===== src/rtl/common_pkg.sv =====
// Shared widths and types for the memory request path and its arbiter.
package common_pkg;
  localparam int ADDR_WIDTH          = 32;
  localparam int DATA_WIDTH          = 64;
  localparam int MAX_TRANS           = 8;
  localparam int ARB_MAX_OUTSTANDING = 8;

  typedef enum logic [0:0] {
    ARB_IDLE  = 1'b0,
    ARB_ISSUE = 1'b1
  } arb_state_e;

  typedef logic [2:0] req_id_t;
endpackage


===== src/rtl/arb_id_fifo.sv =====
// Synchronous FIFO of requester IDs, one entry per outstanding memory transaction.
module arb_id_fifo
  import common_pkg::*;
#(
  parameter int DEPTH = 8,
  localparam int PTR_W = $clog2(DEPTH),
  localparam int CNT_W = $clog2(DEPTH) + 1
)(
  input  logic             clk,
  input  logic             rst,
  input  logic             push,
  input  req_id_t          push_id,
  input  logic             pop,
  output req_id_t          head_id,
  output logic             full,
  output logic             empty,
  output logic [CNT_W-1:0] count
);

  req_id_t          slots [DEPTH];
  logic [PTR_W-1:0] wr_ptr;
  logic [PTR_W-1:0] rd_ptr;
  logic             do_push;
  logic             do_pop;

  // A pop on an empty FIFO is ignored; a push while full is taken only alongside a real pop.
  assign do_pop  = pop && !empty;
  assign do_push = push && (!full || do_pop);
  assign empty   = (count == '0);
  assign full    = (count == CNT_W'(DEPTH));
  assign head_id = slots[rd_ptr];

  always_ff @(posedge clk) begin
    if (rst) begin
      wr_ptr <= '0;
      rd_ptr <= '0;
      count  <= '0;
    end else begin
      if (do_push) wr_ptr <= wr_ptr + PTR_W'(1);
      if (do_pop)  rd_ptr <= rd_ptr + PTR_W'(1);
      case ({do_push, do_pop})
        2'b10:   count <= count + CNT_W'(1);
        2'b01:   count <= count - CNT_W'(1);
        default: count <= count;
      endcase
    end
  end

  always_ff @(posedge clk) begin
    if (do_push) slots[wr_ptr] <= push_id;
  end

endmodule


===== src/rtl/mem_req_arbiter.sv =====
// Round-robin arbiter sharing one memory request port among NUM_REQ requesters, with
// in-order response routing. Define MEM_ARB_STATS_EN to add per-requester grant counters.
module mem_req_arbiter #(
  parameter int NUM_REQ         = 4,
  parameter int ADDR_WIDTH      = common_pkg::ADDR_WIDTH,
  parameter int DATA_WIDTH      = common_pkg::DATA_WIDTH,
  parameter int MAX_OUTSTANDING = common_pkg::ARB_MAX_OUTSTANDING,
  localparam int CNT_W          = $clog2(MAX_OUTSTANDING) + 1
)(
  input  logic                          clk,
  input  logic                          rst,
  input  logic [NUM_REQ-1:0]            req_valid,
  output logic [NUM_REQ-1:0]            req_ready,
  input  logic [NUM_REQ*ADDR_WIDTH-1:0] req_addr,
  input  logic [NUM_REQ-1:0]            req_we,
  input  logic [NUM_REQ*DATA_WIDTH-1:0] req_wdata,
  output logic                          mem_valid,
  input  logic                          mem_ready,
  output logic [ADDR_WIDTH-1:0]         mem_addr,
  output logic                          mem_we,
  output logic [DATA_WIDTH-1:0]         mem_wdata,
  input  logic                          mem_rsp_valid,
  input  logic [DATA_WIDTH-1:0]         mem_rsp_data,
  output logic [NUM_REQ-1:0]            rsp_valid,
  output logic [DATA_WIDTH-1:0]         rsp_data,
  output logic [CNT_W-1:0]              outstanding,
  output logic                          err_unexpected_rsp
`ifdef MEM_ARB_STATS_EN
  ,
  output logic [NUM_REQ*16-1:0]         grant_cnt
`endif
);
  import common_pkg::*;

  arb_state_e            state;
  req_id_t               rr_ptr;
  req_id_t               grant_id;
  req_id_t               pick_id;
  req_id_t               head_id;
  logic                  pick_found;
  logic                  grant;
  logic                  push;
  logic                  fifo_full;
  logic                  fifo_empty;
  logic [ADDR_WIDTH-1:0] pick_addr;
  logic                  pick_we;
  logic [DATA_WIDTH-1:0] pick_wdata;
  int                    best_dist;

  function automatic logic [NUM_REQ-1:0] id_onehot(input req_id_t id);
    logic [NUM_REQ-1:0] oh;
    oh = '0;
    for (int i = 0; i < NUM_REQ; i++) oh[i] = (id == req_id_t'(i));
    return oh;
  endfunction

  // Rotating priority: the valid requester with the smallest distance from rr_ptr wins.
  always_comb begin
    pick_found = 1'b0;
    pick_id    = '0;
    best_dist  = NUM_REQ;
    for (int i = 0; i < NUM_REQ; i++) begin
      if (req_valid[i] && ((i + NUM_REQ - int'(rr_ptr)) % NUM_REQ) < best_dist) begin
        best_dist  = (i + NUM_REQ - int'(rr_ptr)) % NUM_REQ;
        pick_id    = req_id_t'(i);
        pick_found = 1'b1;
      end
    end
  end

  always_comb begin
    pick_addr  = '0;
    pick_we    = 1'b0;
    pick_wdata = '0;
    for (int i = 0; i < NUM_REQ; i++) begin
      if (pick_id == req_id_t'(i)) begin
        pick_addr  = req_addr[i*ADDR_WIDTH +: ADDR_WIDTH];
        pick_we    = req_we[i];
        pick_wdata = req_wdata[i*DATA_WIDTH +: DATA_WIDTH];
      end
    end
  end

  assign grant     = !rst && (state == ARB_IDLE) && pick_found && !fifo_full;
  assign req_ready = grant ? id_onehot(pick_id) : '0;
  assign push      = (state == ARB_ISSUE) && mem_ready;

  // Grant stage: payload captured on grant, held until the memory port accepts it.
  always_ff @(posedge clk) begin
    if (rst) begin
      state     <= ARB_IDLE;
      mem_valid <= 1'b0;
      mem_addr  <= '0;
      mem_we    <= 1'b0;
      mem_wdata <= '0;
      grant_id  <= '0;
      rr_ptr    <= '0;
    end else begin
      case (state)
        ARB_IDLE: begin
          if (grant) begin
            mem_addr  <= pick_addr;
            mem_we    <= pick_we;
            mem_wdata <= pick_wdata;
            grant_id  <= pick_id;
            mem_valid <= 1'b1;
            state     <= ARB_ISSUE;
          end
        end
        ARB_ISSUE: begin
          if (mem_ready) begin
            mem_valid <= 1'b0;
            rr_ptr    <= (grant_id == req_id_t'(NUM_REQ - 1)) ? '0 : grant_id + req_id_t'(1);
            state     <= ARB_IDLE;
          end
        end
        default: state <= ARB_IDLE;
      endcase
    end
  end

  arb_id_fifo #(
    .DEPTH   (MAX_OUTSTANDING)
  ) u_id_fifo (
    .clk     (clk),
    .rst     (rst),
    .push    (push),
    .push_id (grant_id),
    .pop     (mem_rsp_valid),
    .head_id (head_id),
    .full    (fifo_full),
    .empty   (fifo_empty),
    .count   (outstanding)
  );

  // Response stage: route to the oldest outstanding owner; responses with no owner are dropped.
  always_ff @(posedge clk) begin
    if (rst) begin
      rsp_valid          <= '0;
      rsp_data           <= '0;
      err_unexpected_rsp <= 1'b0;
    end else begin
      rsp_valid <= (mem_rsp_valid && !fifo_empty) ? id_onehot(head_id) : '0;
      if (mem_rsp_valid && !fifo_empty) rsp_data <= mem_rsp_data;
      if (mem_rsp_valid && fifo_empty) err_unexpected_rsp <= 1'b1;
    end
  end

`ifdef MEM_ARB_STATS_EN
  logic [15:0] grant_cnt_q [NUM_REQ];

  always_ff @(posedge clk) begin
    for (int i = 0; i < NUM_REQ; i++) begin
      if (rst) begin
        grant_cnt_q[i] <= '0;
      end else if (push && (grant_id == req_id_t'(i)) && (grant_cnt_q[i] != 16'hFFFF)) begin
        grant_cnt_q[i] <= grant_cnt_q[i] + 16'd1;
      end
    end
  end

  always_comb begin
    grant_cnt = '0;
    for (int i = 0; i < NUM_REQ; i++) grant_cnt[i*16 +: 16] = grant_cnt_q[i];
  end
`endif

endmodule

===== config.mk =====
export PLATFORM = asap7
export DESIGN_NAME = mem_req_arbiter
export DESIGN_NICKNAME = d
export VERILOG_FILES = /design/src/rtl/common_pkg.sv /design/src/rtl/arb_id_fifo.sv /design/src/rtl/mem_req_arbiter.sv
export SDC_FILE = /design/constraint.sdc
export NUM_CORES = 1
export LEC_CHECK = 0
export BUFFER_PORTS_ARGS = -buffer_cell BUFx2_ASAP7_75t_R
export CAP_MARGIN = 20
export CORE_AREA = 1 1 20.7 20.9
export CORNER = TC
export DETAILED_ROUTE_END_ITERATION = 8
export DIE_AREA = 0 0 21.7 21.9
export PLACE_DENSITY = 0.72
export SETUP_SLACK_MARGIN = 30.0
export SKIP_CTS_REPAIR_TIMING = 1
export SYNTH_ARGS = -nofsm -noshare
export SYNTH_HDL_FRONTEND = slang
export SYNTH_SLANG_ARGS = --single-unit

===== constraint.sdc =====
# times in ps, capacitances in fF
create_clock -name clk -period 1010 [get_ports clk]
set_input_delay 0 -clock clk [delete_from_list [all_inputs] [get_ports clk]]
set_output_delay 0 -clock clk [all_outputs]
set_load 10 [all_outputs]

# Word-level counts from Yosys, hierarchy flattened
# Memory sizes are Yosys's and may differ from the RTL's. A register that Yosys moved wholly into a read port is not among the register bits.
# Index checks and enable logic that the tools add are counted.
[word_totals]
wordCells = 107
ff_bits = 184
input_bits = 460
mem_count = 1
output_inout_bits = 175
ramBits = 24
[op_classes]
order_cmp = 4
reduce_logical = 27
n_addsub = 9
mux = 35
eq_ne = 12
bitwise = 6
[mem_list]
columns = ["name", "depth", "width", "read_ports", "rd_clocked_by_memory_dff", "write_ports", "line_no", "text"]
rows = [
  ["u_id_fifo.slots", 8, 3, 1, 1, 1, "arb_id_fifo.sv:20", "req_id_t slots [DEPTH];"],
]
[op_table]
columns = ["cell", "count"]
rows = [
  ["two-way mux 64 bit", 4],
  ["two-way mux 32 bit", 7],
  ["< comparator 3 x 32 -> 1 bit", 3],
  ["subtractor 3 x 3 -> 4 bit (first input constant)", 4],
  ["== test 3 x 2 -> 1 bit (second input constant)", 5],
  ["two-way mux 1 bit", 15],
  ["two-way mux 3 bit", 5],
  ["logical AND 1 bit", 11],
  ["OR reduction 2 bit", 5],
  ["adder 3 x 1 -> 3 bit (second input constant)", 3],
  ["case mux 4 bit (2 select lines)", 1],
  ["== test 3 x 1 -> 1 bit (second input constant)", 2],
  ["zero test 3 bit", 2],
  ["AND reduction 2 bit", 3],
  ["adder 4 x 1 -> 4 bit (second input constant)", 1],
  ["bitwise AND 1 bit", 4],
  ["== test 4 bit (second input constant)", 1],
  ["zero test 4 bit", 1],
  ["< comparator 3 x 4 -> 1 bit (second input constant)", 1],
  ["two-way mux 4 bit", 1],
  ["inequality test 2 bit (second input constant)", 2],
  ["case mux 1 bit (2 select lines)", 2],
  ["subtractor 4 x 1 -> 4 bit (second input constant)", 1],
  ["zero test 1 bit", 3],
  ["other kinds (5)", 6],
]

# Longest topological paths before layout
# Gate-level depths: netlist (run 1).
[logic_depth]
depth_word = 20
depth_mapped = 11
depth_no_buf = 10

# Modules after synthesis
# From an unflattened synthesis (run 1), not the netlist that was laid out.
[unflattened]
hier_cells = 1260
hier_area_um2 = 157.756
[by_module_without_submodules]
columns = ["module", "area_per_inst_um2", "seq_area_each_um2", "instances", "cells_per_inst"]
rows = [
  ["mem_req_arbiter", 129.339, 50.155, 1, 1034],
  ["arb_id_fifo", 28.416, 10.789, 1, 226],
]

# Worst setup path after synthesis (run 1)
# Ideal clock, no wire load.
[synth_path]
path_type = "register -> register"
start = "register u_id_fifo.count[2]"
end = "register u_id_fifo.count[3]"
arrival_time_ps = 391.9
setup_ps = 21.1
setup_slack_ps = 597.0
n_path_buf = 1
synth_period_minus_slack_ps = 413.0
required_time_ps = 988.9
stages_incl_launch_ff = 11
path_cell_list = "DFFHQNx1 > AND4x1 > NOR2x1 > BUFx2 > NAND2x1 > INVx1 > FAx1 > FAx1 > AND4x1 > OA33x2 > AOI21x1"
[synth_between]
elab_chain_len = 7
word_cells_on_any_way = 13
classes_between = "2 x add/sub; 3 x eq/ne; 1 x mux; 7 x reduce/logical"
[synth_lines]
columns = ["item", "line_no", "text"]
rows = [
  ["start: declaration", "arb_id_fifo.sv:17", "output logic [CNT_W-1:0] count"],
  ["start signal: assignment", "arb_id_fifo.sv:42", "2'b10: count <= count + CNT_W'(1);"],
  ["start signal: assignment", "arb_id_fifo.sv:43", "2'b01: count <= count - CNT_W'(1);"],
  ["start signal: assignment", "arb_id_fifo.sv:44", "default: count <= count;"],
  ["zero test 4 bit", "arb_id_fifo.sv:29", "assign empty = (count == '0);"],
  ["zero test 1 bit", "arb_id_fifo.sv:27", "assign do_pop = pop && !empty;"],
  ["logical AND 1 bit", "arb_id_fifo.sv:27", ""],
  ["logical OR 1 bit", "arb_id_fifo.sv:28", "assign do_push = push && (!full || do_pop);"],
  ["logical AND 1 bit", "arb_id_fifo.sv:28", ""],
  ["== test 2 x 1 -> 1 bit / == test 2 bit (equally long branches)", "arb_id_fifo.sv:41", "case ({do_push, do_pop})"],
  ["case mux 4 bit (2 select lines) / nonzero test 2 bit (equally long branches)", "--", ""],
]
# Several ways; a longest one is shown, not always the timed one.
# A chain may end at the register's enable or synchronous reset.

# Worst setup path in the final report (run 1)
[layout_path]
start = "register u_id_fifo.count[2]"
end = "register mem_wdata[32]"
[layout_between]
elab_chain_len = 4
[layout_lines]
columns = ["item", "line_no", "text"]
rows = [
  ["== test 4 bit", "arb_id_fifo.sv:30", "assign full = (count == CNT_W'(DEPTH));"],
  ["zero test 1 bit", "mem_req_arbiter.sv:84", "assign grant = !rst && (state == ARB_IDLE) && pick_found && !fifo_full;"],
  ["logical AND 1 bit", "mem_req_arbiter.sv:84", ""],
  ["AND reduction 2 bit (no line)", "--", ""],
  ["end signal: assignment", "mem_req_arbiter.sv:104", "mem_wdata <= pick_wdata;"],
  ["end: declaration", "mem_req_arbiter.sv:21", "output logic [DATA_WIDTH-1:0] mem_wdata,"],
]
# Every way passes these cells.

==> results of run 1 <==
==> state kept, by name, summed over array words and instances (netlist names), named ones only <==
signal              cells
rsp_data               64
rsp_valid               4
u_id_fifo.count         4
u_id_fifo.slots        16
u_id_fifo.wr_ptr        3
mem_valid               1
grant_id                2
mem_we                  1
mem_wdata              64
u_id_fifo.rd_ptr        3
mem_addr               32
rr_ptr                  2
err_unexpected_rsp      1
state                   1
==> synth_stat cells <==
| cell | instances |
|---|---|
| BUFx3 | 19 |
| AND4x1 | 9 |
| FAx1 | 2 |
| NAND2x1 | 27 |
| OA33x2 | 1 |
| XOR2x2 | 2 |
| XNOR2x2 | 2 |
| OR2x2 | 7 |
| BUFx2 | 79 |
| BUFx6f | 13 |
| AND2x2 | 14 |
| AO211x2 | 1 |
| OA21x2 | 104 |
| AO21x1 | 15 |
| OA211x2 | 79 |
| OAI21x1 | 3 |
| OR2x6 | 1 |
| AOI21x1 | 214 |
| NOR2x1 | 12 |
| OR3x1 | 72 |
| NAND3x2 | 1 |
| AOI22x1 | 1 |
| AO32x1 | 2 |
| INVx1 | 488 |
| DFFHQNx1 | 201 |
| AND3x1 | 14 |
| OA22x2 | 1 |
| AO221x1 | 2 |
| OA222x2 | 97 |
| BUFx4f | 5 |
| INVx2 | 1 |
| AOI211x1 | 1 |
==> worst paths after layout <==
check / slack (ps) / end / cells after the start
min reg2reg: 53 / u_id_fifo.slots[2][0] / 1
min: -51 / rsp_data[9] / 3
max reg2reg: 492 / mem_wdata[32] / 9
max: 492 / mem_wdata[32] / 9
==> where the power goes <==
group	total [mW]	switching [mW]	internal, mW
registers	0.442	0.0497	0.392
logic	0.945	0.584	0.362
clock network	0.200	0.0890	0.111
==> metal layers <==
layer	up-vias	GRT usage
M2	9120	0.287
M4	487	0.0686
M1	6889	-
M6	0	0
M5	0	0.0696
M7	-	0
M3	1691	0.250
==> logic make-up (layout without fill, tap and decap cells) <==
family,Yosys count,after routing,share of synthesized area
DFF,201,201,0.345
xor gates and xnor gates,4,4,0.00378
AOI/OAI and AO/OA,521,521,0.381
buffers and inverters,605,1624,0.184
and+or+nand+nor,157,157,0.0833
adders and majority gates,2,2,0.00240
==> cell type report <==
type,count,area share
Clock buffer,44,0.0247
Sequential cell,201,0.234
Multi-Input combinational cell,684,0.319
Inverter,489,0.0855
Tap cell,146,0.0170
Timing Repair Buffer,1090,0.320
Clock inverter,1,0.000465
==> critical path: stages (launching register included) <==
cell and delay, ps:
DFFHQNx1 80, NAND3x2 38, OA211x2 41, OAI21x1 47, BUFx10 53, BUFx24 56, AOI21x1 42, BUFx2 30
AOI21x1 9, BUFx2 19
==> impl_metrics.py, run 1 <==
metrics = {
    "status": {
        "status": "finished with violations",
        "violations": "negative hold slack, max-slew violations",
    },
    "worst_hold_path": {
        "min_path_type": "input port to flop",
        "hp-start": "mem_rsp_data[9]",
    },
    "timing": {
        "fin_skew_ps": 9.17,
        "holdWs_ps": -51.4,
        "hold_violations": 158,
        "finalSetupViolCount": 0,
        "max_freq_mhz": 1930,
        "tightestPinTransition_ps": 352,
        "worst_slack_ps": 492,
        "slew_headroom": -0.101,
        "fin_setup_tns_ps": 0,
        "finalMaxSlewViolations": 36,
        "period_share": 0.513,
        "rsz0062_at_grt": "no",
        "min_period_ps": 518,
    },
    "placement": {
        "dp_slack_ps": 562,
        "place.gp.congestion": 0.614,
        "place_hpwl_um": 4340,
        "dpl.cell_count": 2165,
        "dpl-instance-area_um2": 212,
        "io_buffer_count": 634,
    },
    "routing": {
        "wl_m2_um": 1920,
        "drt_first_pass_iters": 4,
        "ant_nets": 0,
        "wl_m4_um": 904,
        "num_vias": 18187,
        "drc": 0,
        "wl_per_cell_um": 2.29,
        "routed_wl_um": 6070,
        "m3_wirelength_um": 2750,
        "avgViaCountPerCell": 6.85,
        "top_layer": "M5",
        "drt_iter0_drc": 336,
    },
    "setup_path": {
        "worstSetupEndpointType": "flop",
        "criticalPathCategory": "flop to flop",
        "cp-startpoint": "u_id_fifo.count[2]",
        "worstPathMaxFanout": 83,
        "start_kind": "flop",
        "required_ps": 1101,
        "r2r_start": "u_id_fifo.count[2]",
        "worstPathArrival_ps": 610,
    },
    "pwr": {
        "power_density_nw_per_um2": 6330,
        "power.total_mw": 1.59,
        "ir_drop_mv": 2.82,
        "p_leak_nw": 213,
    },
    "grt": {
        "grt_pass1_wl_um": 8250,
        "grt_pass1_vias": 14789,
        "grt_max_degree": 132,
        "overflow": 0,
        "grt_usage": 0.136,
    },
    "synthesis": {
        "synth_warnings": 1,
        "synth-seq-cells": 201,
        "netlist_instances": 1490,
        "yosys.cell_types.count": 32,
        "avgSynthCellArea_um2": 0.114,
        "yosysTopAreaCell": "DFFHQNx1",
        "yosys-top-cells-area": "DFFHQNx1 (34%), AOI21x1 (15%), INVx1 (13%), OA222x2 (10%), OA21x2 (6.2%)",
        "synth_top_area_frac": 0.345,
        "seq_area_frac_synth": 0.345,
        "synth_nets": 1952,
        "synthesis.area_um2": 170,
    },
    "floorplan": {
        "core_um2": 387,
        "rows": 73,
        "die_area_um2": 475,
        "io_pins": 635,
        "initial_utilization": 0.439,
        "die_x_um": 21.7,
        "fp.dieH_um": 21.9,
    },
    "clocking": {
        "cts_buffers": 25,
        "root_buffer": "BUFx4",
        "clkTransAtPathRegs_ps": 16,
        "cts_tree": "done",
        "cts.sinks": 201,
        "clockBufferDepth": 3,
        "cts_max_level": 1,
        "clk_latency_ps": 101,
    },
    "finish": {
        "nFillCells": 1978,
        "final_core_util": 0.647,
        "layout.cells.non_filler": 2655,
        "layout-drive-gt1-share": 0.578,
        "design_area_um2": 251,
        "area_growth_pct": 47.6,
        "final_cell_mix": "BUFx2 (1085), INVx1 (486), AOI21x1 (214)",
        "multi_input_comb_area_um2": 80.0,
        "regArea_um2": 58.6,
        "final_common_cell": "BUFx2",
        "antennaDiodeCount": 0,
        "layout.nets": 2953,
    },
    "flow_run": {
        "maxCapViolCount": 0,
    },
}
Note: power is estimated with default switching activity, not from simulation.
==> inputs of run 2 (changes only) <==
--- a/config.mk
+++ b/config.mk
@@ -7,11 +7,11 @@
 export LEC_CHECK = 0
 export BUFFER_PORTS_ARGS = -buffer_cell BUFx2_ASAP7_75t_R
 export CAP_MARGIN = 20
-export CORE_AREA = 1 1 20.7 20.9
+export CORE_ASPECT_RATIO = 1.75
+export CORE_UTILIZATION = 44
 export CORNER = TC
 export DETAILED_ROUTE_END_ITERATION = 8
-export DIE_AREA = 0 0 21.7 21.9
-export PLACE_DENSITY = 0.72
+export PLACE_DENSITY = 0.75
 export SETUP_SLACK_MARGIN = 30.0
 export SKIP_CTS_REPAIR_TIMING = 1
 export SYNTH_ARGS = -nofsm -noshare
==> constraint.sdc (replaced) <==
# times in ps, capacitances in fF
create_clock -name clk -period 433 [get_ports clk]
set_input_delay 0 -clock clk [delete_from_list [all_inputs] [get_ports clk]]
set_output_delay 0 -clock clk [all_outputs]
set_load 10 [all_outputs]
==> run 2 against run 1 <==
  * The flow finishes with violations (negative hold slack)
  * Largest power group unchanged
  * Register-to-register slack got worse by 450 ps
  * Sequential cell count unchanged
  * Wire length increased by 1.7%
  * Final cell count increased by 1.6%
  * Die area decreased by 0.72%
  * Sequential power increased by 130%
==> impl_metrics.py, run 2 (synthesized netlist as in run 1, its figures left out) <==
metrics = {
    "status": {
        "status": "finished with violations",
        "violations": "negative hold slack",
    },
    "clocking": {
        "clk_latency_ps": 79,
        "cts_buffers": 12,
        "cts_max_level": 1,
        "cts.sinks": 201,
        "clkTransAtPathRegs_ps": 23,
        "root_buffer": "BUFx8",
        "clockBufferDepth": 3,
        "cts_tree": "done",
    },
    "routing": {
        "avgViaCountPerCell": 6.64,
        "num_vias": 17905,
        "wl_per_cell_um": 2.29,
        "ant_nets": 0,
        "drt_iter0_drc": 198,
        "drc": 0,
        "routed_wl_um": 6180,
        "drt_first_pass_iters": 4,
    },
    "floorplan": {
        "io_pins": 635,
        "fp.dieH_um": 28.0,
        "initial_utilization": 0.448,
        "core_um2": 380,
        "rows": 95,
        "die_area_um2": 472,
        "die_x_um": 16.9,
    },
    "finish": {
        "final_common_cell": "BUFx2",
        "final_core_util": 0.666,
        "antennaDiodeCount": 0,
        "layout-drive-gt1-share": 0.579,
        "final_cell_mix": "BUFx2 (1085), INVx1 (486), AOI21x1 (214)",
        "top_regs": "mem_wdata x64, rsp_data x64, mem_addr x32",
        "layout.nets": 2964,
        "nFillCells": 1796,
        "area_growth_pct": 48.8,
    },
    "pwr": {
        "p_leak_nw": 215,
        "ir_drop_mv": 7.30,
        "power_density_nw_per_um2": 14400,
    },
    "placement": {
        "dp_slack_ps": 86.3,
        "io_buffer_count": 634,
        "place_hpwl_um": 4460,
        "place.gp.congestion": 0.615,
    },
    "setup_path": {
        "worstPathArrival_ps": 453,
        "required_ps": 498,
        "worstSetupEndpointType": "flop",
        "worstPathMaxFanout": 47,
        "start_kind": "flop",
        "crit_path_top_delay_cell": "DFFHQNx1",
        "path_cells": "INVx2 > AO21x1 > AO221x2 > BUFx6f > OA222x2 > AOI21x1 > BUFx2",
        "crit_family": "compound AO/OA/AOI/OAI gates",
        "r2r_slack_ps": 45,
        "path_buf_inv": 3,
        "max_stage_delay_ps": 84,
        "criticalPathCategory": "flop to flop",
    },
    "timing": {
        "finalSetupViolCount": 0,
        "worst_slack_ps": 44.7,
        "tightestPinTransition_ps": 260,
        "finalMaxSlewViolations": 0,
        "hold_violations": 142,
        "fin_skew_ps": 5.68,
        "slew_headroom": 0.186,
        "min_period_ps": 388,
        "fin_setup_tns_ps": 0,
        "holdWs_ps": -45.5,
        "period_share": 0.897,
        "max_freq_mhz": 2580,
        "rsz0062_at_grt": "no",
    },
    "grt": {
        "grtUsagem4": 0.0995,
        "grt_pass1_wl_um": 8210,
        "overflow": 0,
        "grt_usage": 0.137,
        "grt_pass1_vias": 14699,
        "grt_util_m3": 0.260,
        "use_m2": 0.269,
        "grt_max_degree": 85,
        "busiest_layer": "M2",
    },
    "worst_hold_path": {
        "min_path_type": "input port to flop",
    },
    "flow_run": {
        "maxCapViolCount": 0,
    },
}
-- run 2: changes by cell type in the layout (fill, tap and decap cells not counted), sizes merged --
cell	previous run	this run
BUF	1134	1133
-- run 2: worst paths after layout --
check                                      startpoint                     to  cells after the start
worst min register to register  u_id_fifo.slots[3][1]  u_id_fifo.slots[3][1]                      1
worst min-delay path                     req_addr[88]           mem_addr[24]                      4
worst max register to register              rr_ptr[1]           mem_addr[29]                      7
worst max-delay path                        rr_ptr[1]           mem_addr[29]                      7
-- run 2: metrics by stage --
| step | instances | power (mW) | instance area, um^2 |
|---|---|---|---|
| after global placement | 2222 | 2.98 | 215 |
| final | 2698 | 3.65 | 253 |
| after global routing | 2698 | 3.74 | 253 |
| after floorplan | 1490 | 2.62 | 170 |
| after detailed placement | 2222 | 2.99 | 215 |
| after CTS | 2242 | 3.41 | 219 |
-- run 2: routing by layer --
| layer | wire, um | vias to the layer above | share of wire |
|---|---|---|---|
| M1 | - | 6899 | - |
| M2 | 1780 | 9006 | 0.29 |
| M3 | 2850 | 1719 | 0.46 |
| M4 | 1230 | 275 | 0.20 |
| M5 | 319 | 6 | 0.052 |
| M6 | 0 | 0 | 0 |
| M7 | 0 | - | 0 |
-- run 2: area by class of cell --
class | instances | area, um^2 | area share
multi-input cells | 684 | 80.0 | 0.317
repair buffers | 1114 | 82.3 | 0.326
clock buffers | 19 | 4.74 | 0.0187
well taps | 190 | 5.54 | 0.0219
inverters | 489 | 21.4 | 0.0848
clock inverters | 1 | 0.0729 | 0.000288
flip-flops and latches | 201 | 58.6 | 0.232
-- run 2: worst register-to-register path: stages, from the launching register on --
cell      delay [ps]
DFFHQNx1          84
INVx2             30
AO21x1            29
AO221x2           61
BUFx6f            39
OA222x2          101
AOI21x1           13
BUFx2             19
-- run 2: report_power, final --
part	leakage [nW]	internal (mW)	switching, mW
registers	45.6	0.913	0.118
clock network	7.34	0.229	0.198
logic	162	0.830	1.36
total	215	1.97	1.68
==> inputs of run 3 (changes only) <==
--- a/config.mk
+++ b/config.mk
@@ -8,10 +8,10 @@
 export BUFFER_PORTS_ARGS = -buffer_cell BUFx2_ASAP7_75t_R
 export CAP_MARGIN = 20
 export CORE_ASPECT_RATIO = 1.75
-export CORE_UTILIZATION = 44
+export CORE_UTILIZATION = 49
 export CORNER = TC
 export DETAILED_ROUTE_END_ITERATION = 8
-export PLACE_DENSITY = 0.75
+export PLACE_DENSITY = 0.79
 export SETUP_SLACK_MARGIN = 30.0
 export SKIP_CTS_REPAIR_TIMING = 1
 export SYNTH_ARGS = -nofsm -noshare
==> constraint.sdc (replaced) <==
# times in ps, capacitances in fF
create_clock -name clk -period 395 [get_ports clk]
set_input_delay 0 -clock clk [delete_from_list [all_inputs] [get_ports clk]]
set_output_delay 0 -clock clk [all_outputs]
set_load 10 [all_outputs]
==> run 3 against run 2 <==
  * The run still ends with negative hold slack unresolved
  * Clock skew grew 1.7 ps
  * Die area shrank 9.3%
  * Via count grew 2.6%
  * Power grew 9.1%
  * Critical path depth shrank 1
  * Final area is essentially flat
  * Sequential power grew 9.7%
  * Sequential cell count is the same
  * First-iteration DRC count grew 66%
  * Worst setup slack lost 7.7 ps
  * Global-route usage grew 1.2 points
  * Non-clock buffer count shrank 4
==> impl_metrics.py, run 3 (synthesized netlist as in run 1, its figures left out) <==
metrics = {
    "status": {
        "status": "finished with violations",
        "violations": "negative hold slack",
    },
    "setup_path": {
        "worstSetupEndpointType": "output port",
        "path_cells": "NAND3x2 > OA211x2 > OAI21x1 > BUFx10 > NOR2x2 > BUFx4f",
        "worstPathArrival_ps": 358,
        "worstPathMaxFanout": 47,
        "required_ps": 395,
        "path_buf_inv": 2,
        "start_kind": "flop",
        "max_stage_delay_ps": 76,
        "criticalPathCategory": "flop to output port",
        "crit_path_top_delay_cell": "DFFHQNx2",
        "crit_family": "flip-flops",
    },
    "routing": {
        "ant_nets": 0,
        "wl_per_cell_um": 2.41,
        "drt_first_pass_iters": 4,
        "drt_iter0_drc": 328,
        "num_vias": 18367,
        "avgViaCountPerCell": 6.84,
        "routed_wl_um": 6460,
        "drc": 0,
    },
    "timing": {
        "finalSetupViolCount": 0,
        "worst_slack_ps": 37.0,
        "finalMaxSlewViolations": 0,
        "fin_skew_ps": 7.43,
        "max_freq_mhz": 2790,
        "hold_violations": 135,
        "period_share": 0.906,
        "fin_setup_tns_ps": 0,
        "rsz0062_at_grt": "no",
        "slew_headroom": 0.363,
        "holdWs_ps": -43.2,
        "tightestPinTransition_ps": 204,
        "min_period_ps": 358,
    },
    "placement": {
        "place.gp.congestion": 0.636,
        "place_hpwl_um": 4350,
        "io_buffer_count": 634,
        "dpl-instance-area_um2": 214,
        "dp_slack_ps": 60.1,
    },
    "pwr": {
        "p_leak_nw": 216,
        "ir_drop_mv": 8.06,
        "power_density_nw_per_um2": 15800,
    },
    "clocking": {
        "clkTransAtPathRegs_ps": 19,
        "cts_max_level": 1,
        "cts.sinks": 201,
        "cts_tree": "done",
        "root_buffer": "BUFx8",
        "cts_buffers": 12,
        "clk_latency_ps": 80,
        "clockBufferDepth": 3,
    },
    "floorplan": {
        "die_area_um2": 428,
        "die_x_um": 16.1,
        "rows": 90,
        "core_um2": 341,
        "io_pins": 635,
        "initial_utilization": 0.498,
        "fp.dieH_um": 26.6,
    },
    "finish": {
        "final_cell_mix": "BUFx2 (1082), INVx1 (485), AOI21x1 (214)",
        "layout-drive-gt1-share": 0.580,
        "final_common_cell": "BUFx2",
        "area_growth_pct": 48.7,
        "nFillCells": 1505,
        "design_area_um2": 253,
        "layout.nets": 2961,
        "antennaDiodeCount": 0,
        "top_regs": "mem_wdata x64, rsp_data x64, mem_addr x32",
    },
    "grt": {
        "grt_max_degree": 101,
        "grt_usage": 0.149,
        "grt_pass1_wl_um": 8120,
        "grt_pass1_vias": 14522,
        "overflow": 0,
    },
    "worst_hold_path": {
        "min_path_type": "input port to flop",
    },
    "flow_run": {
        "maxCapViolCount": 0,
    },
}
[run 3: cell count changes in the layout (fill, tap and decap cells not counted), moves of 2 or more]
cell	before	now
BUFx2	1085	1082
BUFx10	6	1
DFFHQNx1	200	197
BUFx6f	8	11
DFFHQNx2	1	4
NOR2x1	12	10
NOR2x2	0	2
BUFx3	20	16
[run 3: final timing paths]
check / from / end / slack, ps / cells past startpoint
setup / recovery: u_id_fifo.count[2] / req_ready[1] / 37 / 6
setup reg to reg: u_id_fifo.count[2] / mem_addr[20] / 41 / 9
hold reg to reg: u_id_fifo.slots[3][1] / u_id_fifo.slots[3][1] / 52 / 1
hold / removal: req_wdata[159] / mem_wdata[31] / -43 / 4
[run 3: per-layer routing]
layer | track usage | routed length (um) | vias to the layer above | share of wire
M1 | - | - | 6897 | -
M3 | 0.281 | 3030 | 1899 | 0.47
M5 | 0.0552 | 409 | 4 | 0.063
M2 | 0.302 | 1790 | 9229 | 0.28
M6 | 0 | 0 | 0 | 0
M7 | 0 | 0 | - | 0
M4 | 0.0953 | 1230 | 338 | 0.19
[run 3: stage by stage]
step | cells | utilization | total power [mW]
6_report | 2685 | 0.740 | 3.98
3_5_place_dp | 2207 | 0.629 | 3.28
3_3_place_gp | 2207 | 0.629 | 3.27
2_1_floorplan | 1490 | - | 2.88
5_1_grt | 2685 | 0.740 | 4.07
4_1_cts | 2227 | 0.641 | 3.70
[run 3: area by class of cell]
cell class / count / area, um^2 / share of cell area
repair buffers: 1110 / 82.5 / 0.327
multi-input cells: 685 / 80.4 / 0.318
flip-flops and latches: 201 / 58.7 / 0.232
inverters: 489 / 21.4 / 0.0849
well taps: 180 / 5.25 / 0.0208
clock buffers: 16 / 3.99 / 0.0158
clock inverters: 4 / 0.365 / 0.00144
[run 3: power breakdown]
group          total, mW  internal (mW)  switching (mW)  leakage, nW
registers           1.13           1.00           0.128         45.8
clock network      0.437          0.215           0.221         6.54
logic               2.42          0.910            1.50          163
total               3.98           2.13            1.85          216
[run 3: worst register-to-register path, stage delays in order, from the launching register on]
cell,delay [ps]
DFFHQNx2,76
NAND3x2,25
OA211x2,38
OAI21x1,19
BUFx3,26
BUFx6f,37
AOI21x1,71
BUFx2,28
AOI21x1,9
BUFx2,20
